==> src/rtl/traffic_spawn_scheduler.sv <==
`default_nettype none
// ============================================================================
// Module   : traffic_spawn_scheduler
// Purpose  : Spawns enemy traffic into four car slots, one spawn per frame gap,
//            rotating slot priority from an LFSR. Optional macro: FUEL_SPAWN_EN
// Revision : 1.0 - initial release
// ============================================================================
module traffic_spawn_scheduler #(
  parameter int         SPAWN_GAP_FRAMES = 40,
  parameter int         TRUCK_PERIOD     = 4,
  parameter int         FUEL_PERIOD      = 8,
  parameter logic [7:0] LFSR_SEED        = 8'hA5
) (
  input  logic       clk,
  input  logic       resetN,
  input  logic       startOfFrame,
  input  logic       enable,
  input  logic [3:0] slot_busy,
  output logic [3:0] spawn,
  output logic [3:0] truck_flag,
  output logic       fuel_spawn,
  output logic [7:0] spawn_count
);

  localparam logic [2:0] S_IDLE     = 3'd0;
  localparam logic [2:0] S_WAIT_GAP = 3'd1;
  localparam logic [2:0] S_PICK     = 3'd2;
  localparam logic [2:0] S_STALL    = 3'd3;
  localparam logic [2:0] S_ISSUE    = 3'd4;

  localparam logic [7:0] c_GAP        = 8'(SPAWN_GAP_FRAMES);
  localparam logic [3:0] c_TRUCK_LAST = 4'(TRUCK_PERIOD - 1);

  logic [2:0] r_state;
  logic [2:0] w_state_nxt;
  logic [7:0] r_gap_cnt;
  logic [7:0] r_lfsr;
  logic [7:0] r_spawn_count;
  logic [3:0] r_truck_cnt;
  logic [3:0] r_truck_flag;
  logic [3:0] r_spawn;
  logic       w_lfsr_fb;
  logic       w_found;
  logic [1:0] w_pick;
  logic [1:0] w_cand;
  logic       w_issue;
  logic       w_gap_load;
  logic [3:0] w_spawn_nxt;

  assign w_lfsr_fb = r_lfsr[7] ^ r_lfsr[5] ^ r_lfsr[4] ^ r_lfsr[3];

  // First free slot searching upward (mod 4) from the LFSR start index
  always_comb begin
    w_found = 1'b0;
    w_pick  = 2'd0;
    w_cand  = 2'd0;
    for (int i = 0; i < 4; i++) begin
      w_cand = r_lfsr[1:0] + 2'(i);
      if (!w_found && !slot_busy[w_cand]) begin
        w_found = 1'b1;
        w_pick  = w_cand;
      end
    end
  end

  always_ff @(posedge clk or negedge resetN) begin
    if (!resetN) r_state <= S_IDLE;
    else         r_state <= w_state_nxt;
  end

  always_comb begin
    w_state_nxt = r_state;
    if (!enable) begin
      w_state_nxt = S_IDLE;
    end else begin
      case (r_state)
        S_IDLE:     w_state_nxt = S_WAIT_GAP;
        S_WAIT_GAP: if (startOfFrame && (r_gap_cnt == 8'd1)) w_state_nxt = S_PICK;
        S_PICK:     w_state_nxt = w_found ? S_ISSUE : S_STALL;
        S_STALL:    if (startOfFrame && (slot_busy != 4'b1111)) w_state_nxt = S_PICK;
        S_ISSUE:    w_state_nxt = S_WAIT_GAP;
        default:    w_state_nxt = S_IDLE;
      endcase
    end
  end

  // Spawn is registered at the PICK->ISSUE edge so the pulse is visible during ISSUE
  always_comb begin
    w_issue     = (r_state == S_PICK) && enable && w_found;
    w_spawn_nxt = w_issue ? (4'b0001 << w_pick) : 4'b0000;
    w_gap_load  = ((r_state == S_IDLE) && enable) || (r_state == S_ISSUE);
  end

  always_ff @(posedge clk or negedge resetN) begin
    if (!resetN) begin
      r_spawn       <= 4'b0000;
      r_lfsr        <= LFSR_SEED;
      r_gap_cnt     <= 8'd0;
      r_truck_flag  <= 4'b0000;
      r_truck_cnt   <= 4'd0;
      r_spawn_count <= 8'd0;
    end else begin
      r_spawn <= w_spawn_nxt;
      if (startOfFrame) r_lfsr <= {r_lfsr[6:0], w_lfsr_fb};
      if (w_gap_load)
        r_gap_cnt <= c_GAP;
      else if ((r_state == S_WAIT_GAP) && startOfFrame)
        r_gap_cnt <= r_gap_cnt - 8'd1;
      if (w_issue) begin
        r_truck_flag[w_pick] <= (r_truck_cnt == c_TRUCK_LAST);
        r_truck_cnt          <= (r_truck_cnt == c_TRUCK_LAST) ? 4'd0 : r_truck_cnt + 4'd1;
        r_spawn_count        <= r_spawn_count + 8'd1;
      end
    end
  end

`ifdef FUEL_SPAWN_EN
  localparam logic [7:0] c_FUEL_LAST = 8'(FUEL_PERIOD - 1);

  logic [7:0] r_fuel_cnt;
  logic       r_fuel_spawn;

  always_ff @(posedge clk or negedge resetN) begin
    if (!resetN) begin
      r_fuel_cnt   <= 8'd0;
      r_fuel_spawn <= 1'b0;
    end else begin
      r_fuel_spawn <= w_issue && (r_fuel_cnt == c_FUEL_LAST);
      if (w_issue)
        r_fuel_cnt <= (r_fuel_cnt == c_FUEL_LAST) ? 8'd0 : r_fuel_cnt + 8'd1;
    end
  end

  assign fuel_spawn = r_fuel_spawn;
`else
  logic w_fuel_unused;
  assign w_fuel_unused = (FUEL_PERIOD != 0);
  assign fuel_spawn    = 1'b0;
`endif

  assign spawn       = r_spawn;
  assign truck_flag  = r_truck_flag;
  assign spawn_count = r_spawn_count;

endmodule
`default_nettype wire

==> config.mk <==
export PLATFORM = asap7
export DESIGN_NAME = traffic_spawn_scheduler
export DESIGN_NICKNAME = d
export VERILOG_FILES = /design/src/rtl/traffic_spawn_scheduler.sv
export SDC_FILE = /design/constraint.sdc
export NUM_CORES = 1
export LEC_CHECK = 0
export BUFFER_PORTS_ARGS = -buffer_cell BUFx2_ASAP7_75t_R
export CAP_MARGIN = 20
export CORE_UTILIZATION = 50
export CORNER = TC
export DETAILED_ROUTE_END_ITERATION = 10
export GPL_TIMING_DRIVEN = 0
export PLACE_DENSITY = 0.82
export SETUP_SLACK_MARGIN = 30.0
export SYNTH_ARGS = -nofsm -noshare
export SYNTH_HDL_FRONTEND = slang
export SYNTH_SLANG_ARGS = --single-unit
==> constraint.sdc <==
# times in ps, capacitances in fF
create_clock -name clk -period 360 [get_ports clk]
set_input_delay 54 -clock clk [delete_from_list [all_inputs] [get_ports clk]]
set_output_delay 54 -clock clk [all_outputs]
set_load 2 [all_outputs]
==> asap7_excerpts/config.mk <==
# Excerpt of asap7/config.mk
# A value set with ?= is a default, which the design's own settings replace.
export DONT_USE_CELLS          = *x1p*_ASAP7* *xp*_ASAP7*
export DONT_USE_CELLS          += SDF* ICG*
export MIN_ROUTING_LAYER       ?= M2
export MIN_CLK_ROUTING_LAYER   ?= M4
export MAX_ROUTING_LAYER       ?= M7
==> asap7_excerpts/tech.lef <==
# Excerpt of asap7/lef/asap7_tech_1x_201209.lef
LAYER M2
  TYPE ROUTING ;
  DIRECTION HORIZONTAL ;
  WIDTH 0.018 ;
  PITCH 0.045 0.036 ;
END M2
LAYER M3
  TYPE ROUTING ;
  DIRECTION VERTICAL ;
  PITCH 0.036 ;
  WIDTH 0.018 ;
END M3
LAYER M4
  TYPE ROUTING ;
  DIRECTION HORIZONTAL ;
  PITCH 0.048 ;
  WIDTH 0.024 ;
END M4
LAYER M5
  TYPE ROUTING ;
  DIRECTION VERTICAL ;
  PITCH 0.048 ;
  WIDTH 0.024 ;
END M5
LAYER M6
  TYPE ROUTING ;
  DIRECTION HORIZONTAL ;
  PITCH 0.064 ;
  WIDTH 0.032 ;
END M6
LAYER M7
  TYPE ROUTING ;
  DIRECTION VERTICAL ;
  PITCH 0.064 ;
  WIDTH 0.032 ;
  TYPE ROUTING ;
  DIRECTION VERTICAL ;
END M7
# Excerpt of asap7/lef/asap7sc7p5t_28_R_1x_220121a.lef
SITE asap7sc7p5t
  CLASS CORE ;
  SIZE 0.054 BY 0.270 ;
END asap7sc7p5t
==> asap7_excerpts/setRC.tcl <==
# Excerpt of asap7/setRC.tcl
# Resistance in kohm and capacitance in fF, per um of wire. Final timing uses extracted values instead.
set_layer_rc -layer M2 -resistance 4.62311E-02 -capacitance 1.84542E-01
set_layer_rc -layer M3 -resistance 3.63251E-02 -capacitance 1.53955E-01
set_layer_rc -layer M4 -resistance 2.03083E-02 -capacitance 1.89434E-01
set_layer_rc -layer M5 -resistance 1.93005E-02 -capacitance 1.71593E-01
set_layer_rc -layer M6 -resistance 1.18619E-02 -capacitance 1.76146E-01
set_layer_rc -layer M7 -resistance 1.25311E-02 -capacitance 1.47030E-01
set_wire_rc -signal -resistance 3.23151E-02 -capacitance 1.73323E-01
set_wire_rc -clock -resistance 5.13971E-02 -capacitance 1.44549E-01
==> asap7_excerpts/cells.lib <==
/* Excerpt of the cell library that the flow read, with its values unchanged. Cells: for some kinds
   of gate, the type with the most total area after synthesis of the first run. Some cells of the
   worst setup path after layout of the first run are included. Some of that path's arcs have their
   delay table, in full. All files have the units and conditions of the first. Other cells,
   attributes and tables are omitted. */
/* asap7/lib/NLDM/asap7sc7p5t_SEQ_RVT_TT_nldm_220123.lib */
library (asap7sc7p5t_SEQ_RVT_TT_nldm_220123) {
  delay_model : table_lookup;
  capacitive_load_unit (1,ff);
  leakage_power_unit : "1pW";
  time_unit : "1ps";
  voltage_unit : "1V";
  nom_temperature : 25;
  nom_voltage : 0.7;
  operating_conditions (PVT_0P7V_25C) {
    process : 1;
    temperature : 25;
    voltage : 0.7;
  }
  cell (DFFASRHQNx1_ASAP7_75t_R) {
    area : 0.37908;
    leakage_power () {
      value : 288.555;
    }
    pin (QN) {
      direction : output;
      function : "IQN";
      max_capacitance : 46.08;
    }
    pin (CLK) {
      direction : input;
      capacitance : 0.462899;
    }
    pin (D) {
      direction : input;
      capacitance : 0.561679;
    }
    pin (RESETN) {
      direction : input;
      capacitance : 0.73979;
    }
    pin (SETN) {
      direction : input;
      capacitance : 1.07945;
    }
    ff (IQN,IQNN) {
      clear : "!SETN";
      clocked_on : "CLK";
      next_state : "!D";
      preset : "!RESETN";
    }
  }
}
/* asap7/lib/NLDM/asap7sc7p5t_SIMPLE_RVT_TT_nldm_211120.lib.gz */
library (asap7sc7p5t_SIMPLE_RVT_TT_nldm_211120) {
  lu_table_template (delay_template_7x7_x1) {
    variable_1 : input_net_transition;
    variable_2 : total_output_net_capacitance;
  }
  cell (AND2x2_ASAP7_75t_R) {
    area : 0.08748;
    leakage_power () {
      value : 149.786;
    }
    pin (Y) {
      direction : output;
      function : "(A * B)";
      max_capacitance : 92.16;
    }
    pin (A) {
      direction : input;
      capacitance : 0.483326;
    }
    pin (B) {
      direction : input;
      capacitance : 0.526322;
    }
  }
  cell (NAND2x1_ASAP7_75t_R) {
    area : 0.08748;
    pin (Y) {
      direction : output;
      function : "(!A) + (!B)";
      max_capacitance : 46.08;
      timing () {
        related_pin : "A";
        timing_sense : negative_unate;
        timing_type : combinational;
        cell_fall (delay_template_7x7_x1) {
          index_1 ("5, 10, 20, 40, 80, 160, 320");
          index_2 ("0.72, 1.44, 2.88, 5.76, 11.52, 23.04, 46.08");
          values ( \
            "7.47976, 9.5856, 13.7298, 21.9732, 38.4309, 71.3278, 137.124", \
            "8.81233, 10.9406, 15.108, 23.3538, 39.8414, 72.7334, 138.525", \
            "10.6367, 13.1409, 17.5877, 25.8649, 42.3261, 75.2554, 141.041", \
            "13.2224, 16.3091, 21.5071, 30.6774, 47.2905, 80.2345, 145.816", \
            "16.2852, 20.5129, 27.1652, 38.1793, 56.6533, 89.7456, 155.222", \
            "19.0939, 25.0875, 34.4201, 48.9438, 71.4605, 108.493, 174.931", \
            "19.7212, 28.5903, 42.0332, 62.3251, 92.2146, 137.981, 212.166" \
          );
        }
      }
    }
    pin (A) {
      direction : input;
      capacitance : 0.990183;
    }
    pin (B) {
      direction : input;
      capacitance : 0.990331;
    }
  }
  cell (OR3x1_ASAP7_75t_R) {
    area : 0.08748;
    pin (Y) {
      direction : output;
      function : "(A) + (B) + (C)";
      max_capacitance : 46.08;
      timing () {
        related_pin : "C";
        timing_sense : positive_unate;
        timing_type : combinational;
        cell_fall (delay_template_7x7_x1) {
          index_1 ("5, 10, 20, 40, 80, 160, 320");
          index_2 ("0.72, 1.44, 2.88, 5.76, 11.52, 23.04, 46.08");
          values ( \
            "27.9606, 31.5357, 37.4773, 47.77, 66.8839, 104.335, 178.991", \
            "29.074, 32.6708, 38.621, 48.8835, 68.0187, 105.477, 180.134", \
            "31.1625, 34.7543, 40.6799, 50.9759, 70.111, 107.56, 182.219", \
            "34.8504, 38.4776, 44.4442, 54.7112, 73.8859, 111.315, 185.969", \
            "40.131, 43.9123, 50.0861, 60.5315, 79.814, 117.305, 191.944", \
            "47.9471, 51.9898, 58.5046, 69.3361, 88.8213, 126.511, 201.259", \
            "60.1479, 64.6324, 71.6151, 82.9485, 102.859, 140.383, 215.225" \
          );
        }
      }
    }
    pin (A) {
      direction : input;
      capacitance : 0.591509;
    }
    pin (B) {
      direction : input;
      capacitance : 0.553062;
    }
    pin (C) {
      direction : input;
      capacitance : 0.553348;
    }
  }
  cell (XNOR2x2_ASAP7_75t_R) {
    area : 0.16038;
    leakage_power () {
      value : 236.537;
    }
    pin (Y) {
      direction : output;
      function : "(A * B) + (!A * !B)";
      max_capacitance : 92.16;
    }
    pin (A) {
      direction : input;
      capacitance : 0.972655;
    }
    pin (B) {
      direction : input;
      capacitance : 0.940348;
    }
  }
}
==> The excerpt's cells in the synthesized netlist of the first run <==
{ "synth_cell_usage": {"columns": ["lib_cell", "n", "total_area_um2"], "rows": [
  ["DFFASRHQNx1", 39, 14.784],
  ["XNOR2x2", 10, 1.604],
  ["AND2x2", 14, 1.225],
  ["NAND2x1", 9, 0.787],
  ["OR3x1", 7, 0.612],
  ["other types (22)", 105, 9.390],
  ["total", 184, 28.402]
]} }

==> Cell delays on the worst setup path of the routed design of the first run <==
Loads are pin plus wire capacitance. Wire resistance can move a delay away from a plain table lookup.
{ "layout_path_start": {"path_type": "flip-flop to flip-flop", "launch_clk_at_ps": 51.7} }
{ "layout_arcs": {"columns": ["lib_cell", "arc", "edge_in_out", "input_wire_delay_ps", "input_transition_ps", "fanout", "load_cap_fF", "arc_delay_ps"], "rows": [
  ["DFFASRHQNx1", "CLK -> QN", "rise -> rise", 0.0, 32.8, 4, 3.09, 74.6],
  ["NAND2x1", "A -> Y", "rise -> fall", 0.2, 41.6, 3, 2.95, 21.8],
  ["OR4x1", "D -> Y", "fall -> fall", 0.1, 25.8, 4, 2.86, 50.9],
  ["OR4x1", "C -> Y", "fall -> fall", 0.5, 29.5, 3, 2.81, 51.1],
  ["OR3x1", "C -> Y", "fall -> fall", 0.3, 29.4, 2, 2.23, 39.7],
  ["XNOR2x1", "B -> Y", "fall -> rise", 0.1, 22.9, 1, 0.67, 14.3]
]} }
{ "layout_capture": {"arrival_time_ps": 305.3, "required_ps": 395.3, "slack_ps": 90.0} }

==> impl_metrics.toml, run 1 <==
[pwr]
leakage_uw = 0.0243
ir_worst_vdd_v = 0.00159
power.density_nw_per_um2 = 8800
p_total_uw = 299

[floorplan]
initial_core_util_pct = 51.9
die-area_um2 = 90.9
die_w_um = 9.54
fp.coreArea_um2 = 54.7
die_height_um = 9.54
ioPinCount = 25
row_count = 27

[sta]
slew_violations = 0
worstMarginPinSlew_ps = 170
hold_ws_ps = 24.7
post-route-min-period_ps = 270
clock.fmax_mhz = 3700
worst_slack_ps = 90.0
hold_viol_final = 0
max_slew_margin_pct = 46.9
rsz0062_at_grt = "no"
finClkSkew_ps = 4.92
timing.setup.tns_ps = 0
fin_crit_sh_pct = 75.0
setup_viol = 0

[clock_tree]
cts_buffers = 5
cts_max_level = 2
clock_latency_ps = 53
tritoncts = "done"
clkTransAtPathRegs_ps = 34
cts-resized-gates = 0
clock-sinks = 39
cts_setup_buffers = 0
clockBufferDepth = 2
root_buffer = "BUFx2"
cts_hold_buf = 0

[final_layout]
multiInputGateArea_um2 = 11.9
num-fill-cells = 289
antenna-diode-count = 0
nNetsFinal = 259
regArea_um2 = 14.8
final_cell_mix = "DFFASRHQNx1 (39), TIEHIx1 (39), BUFx2 (35), INVx1 (28), AND2x2 (14)"
drive_gt1_share_pct = 32.1
area_growth_pct = 19.6

[detailed_routing]
ant_nets = 0
drc = 0
drtIter0Drc = 9
vias = 1772
drtPass1Iterations = 2
wl_per_cell_um = 1.35
vias_per_cell = 5.79
wirelength_um = 412

[hold_path]
hp-class = "input port to flip-flop"

[critical_path]
cp_max_fo = 4
cp_data_required_time_ps = 395
cpLargestDelayFamily = "simple AND/OR/NAND/NOR gates"
worst-setup-path-type = "flip-flop to flip-flop"
slowest_stage = "DFFASRHQNx1"
cp_common_cell = "OR4x1"
cp_cell_sequence = "NAND2x1 -> OR4x1 -> OR4x1 -> OR3x1 -> XNOR2x1"
worstSetupEndpointType = "flip-flop"
cp.arrival_ps = 305
crit_buf_inv = 0
max_stage_delay_ps = 75
startpoint_type = "flip-flop"

[global_route]
grt_pass1_vias = 1713
grt_max_degree = 40
grt_overflow = 0
grt_pass1_wl_um = 719
grt_usage_pct = 6.28

[run]
drv_cap = 0

[yosys]
synth.avg_cell_area_um2 = 0.154
ys_ff_latch = 39
yosysWarningCount = 1
synthesis.area_um2 = 28.4
yosysSeqAreaShare_pct = 52.1
synth_cell_types = 27
netlist_instances = 184

[place]
detailed_place_hpwl_um = 312
io_buffer_count = 22
gp_congestion = 0.538
dp_slack_ps = 73.4

[outcome]
status = "finished, final reports clean"
[sequential cells by signal, indices dropped and copies added (netlist names)]
register and flops:
spawn_count 8, truck_flag 4, spawn 4, r_gap_cnt 8
r_truck_cnt 4, r_lfsr 8, r_state 3
[cells by family after synthesis]
kind of cell    count (synthesis)  synth area share, %
flops                          39                 52.1
other cells                     2                0.308
buf+inv                        34                 5.85
simple gates                   53                 17.0
compound gates                 41                 16.3
xor+xnor                       15                 8.52
[power by group]
part / switching, µW / total, µW / internal [µW]
sequential: 16.5 / 137 / 120
combinational: 42.3 / 91.2 / 48.8
clock: 39.6 / 70.7 / 31.1
[through the flow]
step | util [%] | instances | cell area, µm²
3_3_place_gp | 60.8 | 298 | 33.2
5_1_grt | 62.1 | 306 | 34.0
3_5_place_dp | 60.8 | 298 | 33.2
6_report | 62.1 | 306 | 34.0
4_1_cts | 62.1 | 306 | 34.0
2_1_floorplan | - | 222 | 30.1
[synth_stat cells (all sizes together)]
cell type	instances	share of area [%]
BUF	6	1.5
NOR2	5	1.5
AO22	1	0.46
AND2	14	4.3
OR3	7	2.2
XNOR2	11	6.3
TIEHI	1	0.15
OAI21	8	3.3
TIELO	1	0.15
XOR2	4	2.3
DFFASRHQN	39	52
AOI22	1	0.51
NAND2	9	2.8
OR2	1	0.31
OA21	12	4.3
AND3	6	1.8
INV	28	4.3
AO21	5	1.5
OA211	4	1.6
AND5	2	0.82
AOI21	7	2.9
AOI221	1	0.72
AND4	2	0.72
OR4	7	2.5
AO32	1	0.41
AO221	1	0.51
[cell type report]
type | count | share of cell area [%]
Buffer | 6 | 1.29
Clock buffer | 8 | 2.10
Inverter | 28 | 3.61
Multi-Input combinational cell | 109 | 35.0
Sequential cell | 39 | 43.5
Tap cell | 54 | 4.64
Tie cell | 40 | 5.15
Timing Repair Buffer | 22 | 4.72
[path summary, 6_finish.rpt]
check                                 end  slack (ps)     startpoint  cells past startpoint
setup / recovery           spawn_count[7]          90     r_state[2]                      5
hold / removal                 r_state[0]          25         enable                      2
setup reg to reg           spawn_count[7]          90     r_state[2]                      5
hold reg to reg             truck_flag[3]          54  truck_flag[3]                      1
max in group asynchronous       r_lfsr[0]         253         resetN                      1
min in group asynchronous       r_lfsr[6]          28         resetN                      1
[layer usage]
metal	share of wire (%)	vias to the layer above	wire [µm]	GRT usage (%)
M1	-	697	-	-
M2	34	963	140	12.5
M3	51	90	210	12.8
M4	10	22	43	2.94
M5	4.4	0	18	2.59
M6	0	0	0	0
M7	0	-	0	0
No activity file was read; power rests on OpenSTA's default activity.
==> run 2, diff against run 1 <==
Settings changed: ABC_AREA set to 1, PLACE_DENSITY 0.82 to 0.83.
Clock period 360 ps to 232 ps, I/O delays scaled along.
==> impl_metrics.toml, run 2 <==
[outcome]
status = "complete, but fails checks"
violations = "negative setup slack"

[final_layout]
fin_area_um2 = 45.8
final_cells = 423
area_growth_pct = 28.3
drive_gt1_share_pct = 35.3
final_cell_mix = "DFFASRHQNx1 (39), TIEHIx1 (39), INVx1 (35), NOR2x1 (35), BUFx3 (35)"
antenna-diode-count = 0
nNetsFinal = 370

[sta]
worst_slack_ps = -84.3
fin_crit_sh_pct = 136
clock.fmax_mhz = 3160
finClkSkew_ps = 4.56
slew_violations = 0
post-route-min-period_ps = 316
worstMarginPinSlew_ps = 178
setup_viol = 29
hold_viol_final = 0
max_slew_margin_pct = 44.4
rsz0062_at_grt = "yes"

[detailed_routing]
vias_per_cell = 5.81
m4RoutedLength_um = 48
drtPass1Iterations = 4
wirelength_um = 606
ant_nets = 0
vias = 2457
wl_m3_um = 317
drtIter0Drc = 47
drc = 0
wl_per_cell_um = 1.43
wl_m2_um = 224

[place]
detailed_place_hpwl_um = 417
post-place-cells = 380
gp_congestion = 0.536
io_buffer_count = 23
placed_area_um2 = 41.4

[global_route]
grt_overflow = 0
grt_pass1_wl_um = 998
grt_max_degree = 40
grt_pass1_vias = 2352
grt_usage_pct = 6.93

[floorplan]
row_count = 30
ioPinCount = 25
die-area_um2 = 109
die_height_um = 10.4
initial_core_util_pct = 52.6
fp.coreArea_um2 = 67.8
die_w_um = 10.4

[yosys]
synth_cell_types = 29
netlist_instances = 259
synthesis.area_um2 = 35.7
synth.largest_area_cell = "DFFASRHQNx1"
yosysWarningCount = 1
synth_ff_type = "DFFASRHQNx1"
synthArstFlopShare_pct = 100
yosys-top-cells-count = "INVx1 (42), DFFASRHQNx1 (39), NOR2x1 (38)"
yosysSeqAreaShare_pct = 41.4
ys_ff_latch = 39
synth.area.top_cells = "DFFASRHQNx1 (41%), NOR2x1 (9.3%), AOI21x1 (6.2%)"
synth_top_area_share_pct = 41.4
synth.avg_cell_area_um2 = 0.138
yosysMostFrequentCell = "INVx1"

[clock_tree]
root_buffer = "BUFx2"
cts_max_level = 2
clkTransAtPathRegs_ps = 39
cts_buffers = 5
tritoncts = "done"
clock_latency_ps = 55
clockBufferDepth = 2
clock-sinks = 39

[critical_path]
worst-setup-path-type = "flip-flop to flip-flop"
slowest_stage = "DFFASRHQNx1"
worstSetupEndpointType = "flip-flop"
cp_max_fo = 6
startpoint_type = "flip-flop"
cp_cell_sequence = "BUFx6f -> XOR2x1 -> BUFx3 -> OAI21x1 -> OA21x2 -> INVx2 -> AOI21x1 -> BUFx6f -> AND2x4 -> XOR2x1"
cp_data_required_time_ps = 270
cpLargestDelayFamily = "buffers and inverters"
crit_buf_inv = 4
cp.arrival_ps = 354
max_stage_delay_ps = 67

[pwr]
ir_worst_vdd_v = 0.00551
leakage_uw = 0.0343
power.density_nw_per_um2 = 22900

[run]
drv_cap = 0

[hold_path]
hp-class = "input port to asynchronous set/reset pin"
-- run 2: final cells by class --
| cell class | instances | area, µm² |
|---|---|---|
| clock inverters | 2 | 0.175 |
| clock buffers | 6 | 0.569 |
| plain buffers | 6 | 0.846 |
| tie cells | 40 | 1.75 |
| multi-input cells | 169 | 18.8 |
| flip-flops and latches | 39 | 14.8 |
| inverters | 43 | 2.03 |
| well taps | 60 | 1.75 |
| fillers | 331 | 22.0 |
| repair buffers | 58 | 5.10 |
-- run 2: worst paths after layout --
kind	startpoint	depth (start not counted)	slack, ps	endpoint
max reg2reg	r_lfsr[0]	10	-84	spawn_count[2]
max	r_lfsr[0]	10	-84	spawn_count[2]
min reg2reg	r_lfsr[7]	1	60	r_lfsr[7]
min	resetN	1	4	spawn_count[0]
max in group asynchronous	resetN	1	145	r_lfsr[0]
min in group clk	enable	4	14	r_state[1]
-- run 2: logic make-up after synthesis --
group           Yosys count  synth area share (%)
compound gates           57                  17.2
xor+xnor                 13                  5.96
buf+inv                  49                  7.35
flops                    39                  41.4
other cells               2                 0.245
simple gates             99                  27.8
-- run 2: what timing repair did --
action,CTS,global route
setup endpoints to repair,37,40
endpoints found under the hold margin,1,0
setup buffers,16,17
hold buffers,1,0
resized for setup,11,9
cloned,1,0
pin swaps,21,24
-- run 2: power by group --
group | leakage [µW] | total (µW) | switching (µW) | internal [µW]
registers | 0.00656 | 297 | 46.6 | 250
logic | 0.0269 | 637 | 341 | 295
clock network | 0.000853 | 115 | 71.1 | 44.2
total | 0.0343 | 1050 | 459 | 590
-- run 2: worst register-to-register path, stage by stage (launching register included) --
cell and delay, ps:
DFFASRHQNx1 67, BUFx6f 27, XOR2x1 29, BUFx3 25, OAI21x1 9, OA21x2 29, INVx2 11, AOI21x1 26
BUFx6f 29, AND2x4 25, XOR2x1 23
-- run 2: routing by layer --
metal	vias to the layer above	GRT usage, %	share of wire, %
M1	970	-	-
M2	1352	15.0	37
M3	117	14.4	52
M4	18	2.09	7.9
M5	0	2.29	2.8
M6	0	0	0
M7	-	0	0
-- run 2: through the flow --
stage | power [µW] | worst slack, ps | hold slack [ps] | util (%) | TNS, ps
finish | 1050 | -84.3 | 4.43 | 67.5 | -1768
global placement | 807 | -94.5 | 57.9 | 61.1 | -1808
detailed placement | 816 | -99.3 | 58.6 | 61.1 | -1904
CTS | 973 | -87.8 | 8.71 | 64.9 | -1734
global route | 1090 | -102 | 7.19 | 67.5 | -2101
floorplan | 743 | -75.0 | 8.13 | - | -1282
